===== src/rtl/imem_boot_loader.sv =====
// imem_boot_loader: boot-time instruction-memory writer.
// Receives a length-prefixed byte stream (LEN0, LEN1, N*4 data bytes LSB-first),
// assembles 32-bit words and writes them sequentially from BASE_ADDR, holding the
// core until the image has been accepted.
// Optional feature macro: CHECKSUM_EN adds a trailing XOR checksum byte (CSUM state).
module imem_boot_loader #(
    parameter int                ADDR_W      = 32,
    parameter int                DEPTH_WORDS = 64,
    parameter logic [ADDR_W-1:0] BASE_ADDR   = '0
) (
    input  logic              clk,
    input  logic              areset,
    input  logic              start,
    input  logic [7:0]        rx_data,
    input  logic              rx_valid,
    output logic              rx_ready,
    output logic              imem_we,
    output logic [ADDR_W-1:0] imem_addr,
    output logic [31:0]       imem_wdata,
    output logic              core_hold,
    output logic              done,
    output logic              error,
    output logic [15:0]       words_loaded
);

    typedef enum logic [2:0] {
        S_IDLE = 3'd0,
        S_LEN0 = 3'd1,
        S_LEN1 = 3'd2,
        S_DATA = 3'd3,
`ifdef CHECKSUM_EN
        S_CSUM = 3'd4,
`endif
        S_DONE = 3'd5,
        S_ERR  = 3'd6
    } state_e;

    // State entered once the payload is complete (or empty).
`ifdef CHECKSUM_EN
    localparam state_e S_TAIL = S_CSUM;
`else
    localparam state_e S_TAIL = S_DONE;
`endif

    localparam logic [15:0] DEPTH_N = 16'(DEPTH_WORDS);

    state_e            state_q, state_d;
    logic [15:0]       len_q, len_d;       // N, word count of the image
    logic [1:0]        bidx_q, bidx_d;     // byte position inside current word
    logic [31:0]       word_q, word_d;     // word under assembly
    logic [15:0]       widx_q, widx_d;     // index of next word to write
    logic              we_q, we_d;
    logic [ADDR_W-1:0] addr_q, addr_d;
    logic [31:0]       wdata_q, wdata_d;
    logic [15:0]       wl_q, wl_d;
`ifdef CHECKSUM_EN
    logic [7:0]        csum_q, csum_d;     // running XOR of LEN0, LEN1 and data
`endif

    logic        fire;
    logic [15:0] len_n;
    logic [31:0] word_asm;
    logic [15:0] widx_inc;

    // Byte acceptance is a pure function of the registered state.
    always_comb begin
        rx_ready = (state_q == S_LEN0) || (state_q == S_LEN1) || (state_q == S_DATA);
`ifdef CHECKSUM_EN
        if (state_q == S_CSUM) rx_ready = 1'b1;
`endif
    end

    // Status outputs decode the registered state, so they change exactly at state entry.
    always_comb begin
        done      = (state_q == S_DONE);
        error     = (state_q == S_ERR);
        core_hold = (state_q != S_DONE);
    end

    assign imem_we      = we_q;
    assign imem_addr    = addr_q;
    assign imem_wdata   = wdata_q;
    assign words_loaded = wl_q;

    // Next-state and datapath update for the frame parser.
    always_comb begin
        state_d = state_q;
        len_d   = len_q;
        bidx_d  = bidx_q;
        word_d  = word_q;
        widx_d  = widx_q;
        we_d    = 1'b0;
        addr_d  = addr_q;
        wdata_d = wdata_q;
        wl_d    = wl_q;
`ifdef CHECKSUM_EN
        csum_d  = csum_q;
`endif
        fire     = rx_valid && rx_ready;
        len_n    = {rx_data, len_q[7:0]};
        word_asm = word_q;
        word_asm[{bidx_q, 3'b000} +: 8] = rx_data;
        widx_inc = widx_q + 16'd1;

        case (state_q)
            // start is only honoured when no frame is in flight.
            S_IDLE, S_DONE, S_ERR: begin
                if (start) begin
                    state_d = S_LEN0;
                    len_d   = '0;
                    bidx_d  = '0;
                    word_d  = '0;
                    widx_d  = '0;
                    addr_d  = BASE_ADDR;
                    wl_d    = '0;
`ifdef CHECKSUM_EN
                    csum_d  = '0;
`endif
                end
            end
            S_LEN0: begin
                if (fire) begin
                    len_d[7:0] = rx_data;
`ifdef CHECKSUM_EN
                    csum_d     = csum_q ^ rx_data;
`endif
                    state_d    = S_LEN1;
                end
            end
            S_LEN1: begin
                if (fire) begin
                    len_d[15:8] = rx_data;
`ifdef CHECKSUM_EN
                    csum_d      = csum_q ^ rx_data;
`endif
                    // Oversize rejected before any write, so the word index stays in range.
                    if (len_n > DEPTH_N)      state_d = S_ERR;
                    else if (len_n == 16'd0)  state_d = S_TAIL;
                    else                      state_d = S_DATA;
                end
            end
            S_DATA: begin
                if (fire) begin
                    word_d = word_asm;
                    bidx_d = bidx_q + 2'd1;
`ifdef CHECKSUM_EN
                    csum_d = csum_q ^ rx_data;
`endif
                    if (bidx_q == 2'd3) begin
                        we_d    = 1'b1;
                        wdata_d = word_asm;
                        addr_d  = BASE_ADDR + ADDR_W'({widx_q, 2'b00});
                        wl_d    = widx_inc;
                        widx_d  = widx_inc;
                        if (widx_inc == len_q) state_d = S_TAIL;
                    end
                end
            end
`ifdef CHECKSUM_EN
            S_CSUM: begin
                if (fire) state_d = (rx_data == csum_q) ? S_DONE : S_ERR;
            end
`endif
            default: state_d = S_IDLE;
        endcase
    end

    // State and datapath registers; reset abandons any partial load immediately.
    always_ff @(posedge clk or negedge areset) begin
        if (!areset) begin
            state_q <= S_IDLE;
            len_q   <= '0;
            bidx_q  <= '0;
            word_q  <= '0;
            widx_q  <= '0;
            we_q    <= 1'b0;
            addr_q  <= BASE_ADDR;
            wdata_q <= '0;
            wl_q    <= '0;
`ifdef CHECKSUM_EN
            csum_q  <= '0;
`endif
        end else begin
            state_q <= state_d;
            len_q   <= len_d;
            bidx_q  <= bidx_d;
            word_q  <= word_d;
            widx_q  <= widx_d;
            we_q    <= we_d;
            addr_q  <= addr_d;
            wdata_q <= wdata_d;
            wl_q    <= wl_d;
`ifdef CHECKSUM_EN
            csum_q  <= csum_d;
`endif
        end
    end

endmodule


===== config.mk =====
export PLATFORM = asap7
export DESIGN_NAME = imem_boot_loader
export DESIGN_NICKNAME = d
export VERILOG_FILES = /design/src/rtl/imem_boot_loader.sv
export SDC_FILE = /design/constraint.sdc
export NUM_CORES = 1
export LEC_CHECK = 0
export ABC_AREA = 1
export BUFFER_PORTS_ARGS = -buffer_cell BUFx2_ASAP7_75t_R
export CAP_MARGIN = 0
export CORE_UTILIZATION = 30
export CORNER = WC
export DETAILED_ROUTE_END_ITERATION = 8
export PLACE_DENSITY = 0.47
export SYNTH_ARGS = -nofsm -noshare
export SYNTH_HDL_FRONTEND = slang
export SYNTH_SLANG_ARGS = --single-unit

===== constraint.sdc =====
# times in ps, capacitances in fF
create_clock -name clk -period 666 [get_ports clk]
set_input_delay 33.3 -clock clk [delete_from_list [all_inputs] [get_ports clk]]
set_output_delay 33.3 -clock clk [all_outputs]
set_load 0.5 [all_outputs]

Word level (Yosys, flattened, before mapping)

Index checks and enable logic that the tools add are counted.

Bits in registers: 134
Latch bits: 0
Bits in writable memories: 0
Bits in read-only memories: 0
Input port bits: 12
Output and inout port bits: 85
Memories: 0

Add/subtract/negate cells: 3
$mul: 0
Divide/modulo/power cells: 0
Order comparisons: 1
Equal/unequal tests: 14
Shift operators: 2
Multiplexer cells: 29
Bitwise logic cells: 0
Reduce and logical (&&, ||, !) cells: 15

Operators by type and width:

| kind                                                                   | number |
|---|---|
| 32-bit two-way mux                                                     | 4 |
| 32-bit one-hot mux with 2 select lines                                 | 2 |
| 16-bit two-way mux                                                     | 3 |
| 32-bit bitwise mux                                                     | 1 |
| 16-bit one-hot mux with 2 select lines                                 | 1 |
| 8-bit one-hot mux with 2 select lines                                  | 2 |
| 8-bit by 7-bit variable shift with 32-bit output, first input constant | 1 |
| 8-bit by 7-bit variable part select with 32-bit output                 | 1 |
| 3-bit two-way mux                                                      | 8 |
| 16-bit by 1-bit adder with 16-bit output, second input constant        | 1 |
| 16-bit equality test                                                   | 1 |
| 16-bit by 7-bit > comparator with 1-bit output, second input constant  | 1 |
| 16-bit zero test                                                       | 1 |
| 3-bit one-hot mux with 4 select lines                                  | 1 |
| 3-bit AND reduction                                                    | 4 |
| 8-bit two-way mux                                                      | 1 |
| 2-bit != test, second input constant                                   | 4 |
| 5-bit negator with 7-bit output                                        | 1 |
| 3-bit by 2-bit equality test with 1-bit output, second input constant  | 2 |
| 3-bit equality test, second input constant                             | 2 |
| 6-bit AND reduction                                                    | 1 |
| 2-bit nonzero test                                                     | 3 |
| 2-bit two-way mux                                                      | 2 |
| 2-bit by 1-bit != test with 1-bit output, second input constant        | 2 |
| other kinds (11)                                                       | 14 |

Logic depth before layout (Yosys ltp)

Depth after elaboration: 6
Depth in mapped cells: 14
Depth with buffers taken out: 13

Least setup slack after synthesis

No wires, ideal clock.

Path kind: register to register
From: register words_loaded[0] (netlist name)
To: register state_q[0]
Arrival time: 507.1 ps
Setup slack: 123.4 ps
Cell stages (with the launch flop): 15
Buffers on the path: 1
Cells stage by stage: DFFASRHQNx1 BUFx12f NOR2x2 NAND2x2 NOR2x2 INVx1 NAND2x1 XNOR2x1 NAND2x1 NOR2x1 NAND2x1 NOR2x1 AOI21x1 NAND2x1 NAND2x2

RTL lines:

| element              | line | RTL |
|---|---|---|
| end signal, assigned | 184  | `state_q <= state_d;` |
| end, declared        | 47   | `state_e state_q, state_d;` |

Worst setup path in the final report

From: register state_q[2]
To: register len_q[7]

Cells in the longest elaborated chain, start to end: 6

Ends and longest elaborated chain:

| element                                                                                                          | line    | RTL |
|---|---|---|
| 3-bit by 1-bit equality test with 1-bit output or 3-bit by 2-bit equality test with 1-bit output (tied branches) | 67, 105 |  |
| 1-bit logical OR (2 in series)                                                                                   | 67      | `rx_ready = (state_q == S_LEN0) \|\| (state_q == S_LEN1) \|\| (state_q == S_DATA);` |
| 1-bit logical AND                                                                                                | 99      | `fire = rx_valid && rx_ready;` |
| 2-bit != test (no line)                                                                                          | n/a     |  |
| 3-bit AND reduction (no line)                                                                                    | n/a     |  |
| end signal, assigned                                                                                             | 185     | `len_q <= len_d;` |
| end, declared                                                                                                    | 48      | `logic [15:0] len_q, len_d;` |

Parallel ways exist; a longest one is shown, timed or not.
A chain may end at the register's enable or synchronous reset.

==> flow_summary.rst <==
.. list-table::
   :header-rows: 1

   * - Metric
     - Value
   * - Critical R2R Capture
     - len_q[7]$_DFFE_PN0P_
   * - Setup violation total in the final timing report
     - 0
   * - Sort of element at the end of the critical path
     - register
   * - Sum of net half-perimeters after detailed placement
     - 1.528 mm
   * - Flip-flop and latch count after synthesis
     - 118
   * - Maximum level of the CTS H-tree
     - 4
   * - Total count of max-transition violations in the final report
     - 0
   * - Global-route wire length before repair
     - 3.485 mm
   * - Final global-route overflow total
     - 0
   * - X dimension of the die
     - 20.24 µm
   * - Summed instance area of the synthesized netlist
     - 99.76 µm²
   * - R2r worst-path depth
     - 8
   * - Data required time of the worst path
     - 753 ps
   * - Number of nets with antenna violations after detailed routing
     - 0
   * - Die height
     - 20.24 µm
   * - Ys Warns
     - 1
   * - I/O Buffers
     - 80
   * - Library cells used by synthesis
     - 32
   * - Layout fillers
     - 1,648
   * - Setup repair after global routing missed its margin
     - false
   * - Overall die area
     - 409.5 µm²
   * - Global-route M2 utilization
     - 16.47%
   * - Post-CTS clock slew at the launch and capture registers of the worst setup and hold paths
     - 22 ps
   * - Number of DRC violations after detailed-routing iteration 0
     - 154
   * - CTS tree
     - done
   * - Pin count of the biggest net entering global routing
     - 58
   * - Tightest slew margin relative to the limit
     - 19.81%
   * - Remaining routing DRC violations
     - 0
   * - Start point of the critical path
     - state_q[2]$_DFFE_PN0P_
   * - Static Leak
     - 1207 nW
   * - Routed wire per std cell
     - 2.097 µm
   * - Final total power
     - 0.0006173 W
   * - Period minus WS final
     - 595.1 ps
   * - Area growth, synth to finish
     - 17.45%
   * - M3 GRT Util
     - 12.93%
   * - Total global-route track usage
     - 6.841%
   * - Proportion of layout cells with a drive suffix above 1
     - 20.82%
   * - Post-Route WL
     - 2.265 mm
   * - Aggregate negative setup slack
     - 0 ps
   * - Dpl cells
     - 1,025
   * - Nature of the critical path startpoint
     - register
   * - Via count of the routed design
     - 6,966
   * - Signal arrival time at the worst endpoint
     - 682 ps
   * - R2R Setup Slk
     - 71 ps
   * - Peak ir drop on the vdd network
     - 0.002008 V
   * - Biggest fanout along the worst timing path
     - 9
   * - Maximum clock frequency
     - 1681 MHz
   * - Number of iterations in the first detailed-routing pass
     - 3
   * - Core Rows
     - 67
   * - Class of the most critical hold timing path
     - input port to async pin
   * - Insertion delay to the later sink of the worst-skew pair
     - 126 ps
   * - Critical path type
     - register to register
   * - Setup clock skew after layout
     - 8.287 ps
   * - Actual transition at the worst max-transition pin
     - 256.6 ps
   * - Routability cong.
     - 0.5333
   * - Syn_area_per_cell
     - 0.1344 µm²
   * - Initial Util
     - 30.30%
   * - Crit share post-route
     - 89.35%
   * - Critical Path Sink
     - len_q[7]$_DFFE_PN0P_
   * - Count of placed standard cells in the final layout, fillers left out
     - 1,080
   * - Per-cell via count in the routed design
     - 6.450
   * - Synth Instances
     - 742
   * - Net count of the finished layout
     - 945
   * - Most heavily used metal layer in global routing
     - M2
   * - Clock Sinks
     - 118
   * - I/O pins
     - 97
   * - Sequential element share of the synthesized area
     - 44.84%
   * - Final number of hold-violating endpoints
     - 0
   * - Core Area
     - 329.2 µm²
   * - TritonCTS buffer count
     - 17
   * - GR M4 Demand/Resource
     - 2.468%
   * - Max Buffers Root-to-Sink
     - 2
   * - Cell chosen for the clock root
     - BUFx4
   * - Startpoint of the most critical register-to-register path
     - state_q[2]$_DFFE_PN0P_
   * - Maximum Capacitance Violations
     - 0
   * - Status
     - finished clean
   * - Vias in the first global route
     - 6,445
   * - Power per unit of standard cell area
     - 5269 nW/µm²
   * - Antenna diode count
     - 0
metal layers:
| layer | part of all wire [%] | vias to the layer above | wire length (µm) |
|---|---|---|---|
| M1 | - | 2615 | - |
| M2 | 44 | 4016 | 993 |
| M3 | 47 | 274 | 1071 |
| M4 | 6.6 | 61 | 150 |
| M5 | 2.2 | 0 | 49 |
| M6 | 0 | 0 | 0 |
| M7 | 0 | - | 0 |
cells in the mapped netlist:
cell | count | area [µm²]
OR3x1 | 7 | 0.6124
AO21x1 | 72 | 6.299
DFFASRHQNx1 | 118 | 44.73
OAI22x1 | 24 | 3.499
AO32x1 | 30 | 3.499
NOR2x1 | 86 | 7.523
AO22x1 | 8 | 1.050
NAND2x2 | 5 | 0.7290
TIEHIx1 | 1 | 0.04374
AND3x1 | 32 | 2.799
XNOR2x2 | 1 | 0.1604
XNOR2x1 | 1 | 0.1750
INVx1 | 124 | 5.424
INVx2 | 5 | 0.2916
NAND2x1 | 46 | 4.024
AND4x1 | 3 | 0.3062
BUFx6f | 2 | 0.2916
NOR2x2 | 3 | 0.4374
NOR3x1 | 5 | 0.8019
XOR2x2 | 12 | 1.925
OAI21x1 | 32 | 3.732
AOI22x1 | 1 | 0.1458
NAND3x1 | 10 | 1.604
TIELOx1 | 1 | 0.04374
BUFx3 | 2 | 0.1750
OR2x2 | 1 | 0.08748
OA21x2 | 3 | 0.3062
BUFx2 | 72 | 5.249
BUFx12f | 1 | 0.2624
AND2x4 | 1 | 0.1458
AND2x2 | 16 | 1.400
AOI21x1 | 17 | 1.983
through the flow:
| step | util [%] | cell area, µm² | hold slack (ps) | setup WS [ps] |
|---|---|---|---|---|
| 4_1_cts | 35.55 | 117.0 | 1.632 | 82.30 |
| 2_1_floorplan | - | 105.5 | 5.052 | 123.4 |
| 6_report | 35.59 | 117.2 | 2.995 | 70.95 |
| 3_3_place_gp | 33.55 | 110.4 | 77.19 | 87.72 |
| 3_5_place_dp | 33.55 | 110.4 | 77.21 | 87.30 |
| 5_1_grt | 35.59 | 117.2 | 0.8895 | 54.80 |
worst min-delay path by stage:
| stage | startpoint | endpoint | slack (ps) | cells after the start |
|---|---|---|---|---|
| 6_report | areset | imem_addr[5]$_DFFE_PN0P_ | 3 | 4 |
| 5_1_grt | rx_data[7] | word_q[23]$_DFFE_PN0P_ | 0.9 | 5 |
| 4_1_cts | rx_data[6] | word_q[22]$_DFFE_PN0P_ | 2 | 5 |
| 3_5_place_dp | areset | imem_addr[5]$_DFFE_PN0P_ | 77 | 1 |
| 3_3_place_gp | areset | imem_addr[5]$_DFFE_PN0P_ | 77 | 1 |
| 2_1_floorplan | areset | bidx_q[0]$_DFFE_PN0P_ | 5 | 0 |
logic make-up after synthesis:
family | synth area share (%)
simple gates | 20.52
other cells | 0.08769
flops | 44.84
xor+xnor | 2.265
buf+inv | 11.72
compound gates | 20.56
registers in the layout, summed over array words and instances, names as in the netlist:
signal        count
word_q           32
imem_wdata       32
state_q           3
bidx_q            2
imem_we           1
imem_addr        16
len_q            16
words_loaded     16
layout by cell type (no fill, tap or decap), types with 2 or more instances in the layout:
cell and n:
OAI21x1 32, AND2x2 16, NAND3x1 10, BUFx8 2, TIELOx1 16, OA21x2 3
NAND2x1 46, INVx3 5, DFFASRHQNx1 118, OR3x1 7, BUFx5 2, AO22x1 8
OAI22x1 24, NOR3x1 5, NOR2x1 86, INVx1 123, NOR2x2 3, AND3x1 32
INVx5 2, XOR2x2 12, INVx4 4, AND4x1 3, AO32x1 30, AO21x1 72
INVx2 5, AOI21x1 17, BUFx10 18, BUFx2 115, NAND2x2 5, TIEHIx1 118
final cells by class:
class	count	area, µm²	share of cell area, %
Sequential cell	118	44.73	38.18
Tie cell	134	5.861	5.002
Tap cell	134	3.907	3.335
Clock inverter	10	0.8456	0.7218
Clock buffer	22	4.097	3.497
Timing Repair Buffer	117	8.733	7.454
Multi-Input combinational cell	416	43.24	36.91
Inverter	129	5.745	4.903
critical path, stage by stage (launching register included):
cell         delay, ps
DFFASRHQNx1        135
INVx1               54
NOR2x1              56
INVx1               54
AND2x2              48
NOR2x1              59
INVx1               71
OR3x1               63
OAI21x1             15
where the power goes:
group / internal, W / total (W) / leakage (nW) / switching (W)
registers: 0.000140 / 0.000162 / 226 / 0.0000213
clock network: 0.000104 / 0.000178 / 96.7 / 0.0000740
logic: 0.000100 / 0.000277 / 885 / 0.000176
repair_timing:
action,in CTS,in global routing
hold endpoints to repair,95,2
setup buffers,0,0
hold buffers,21,2
No activity file was read; power rests on OpenSTA's default activity.
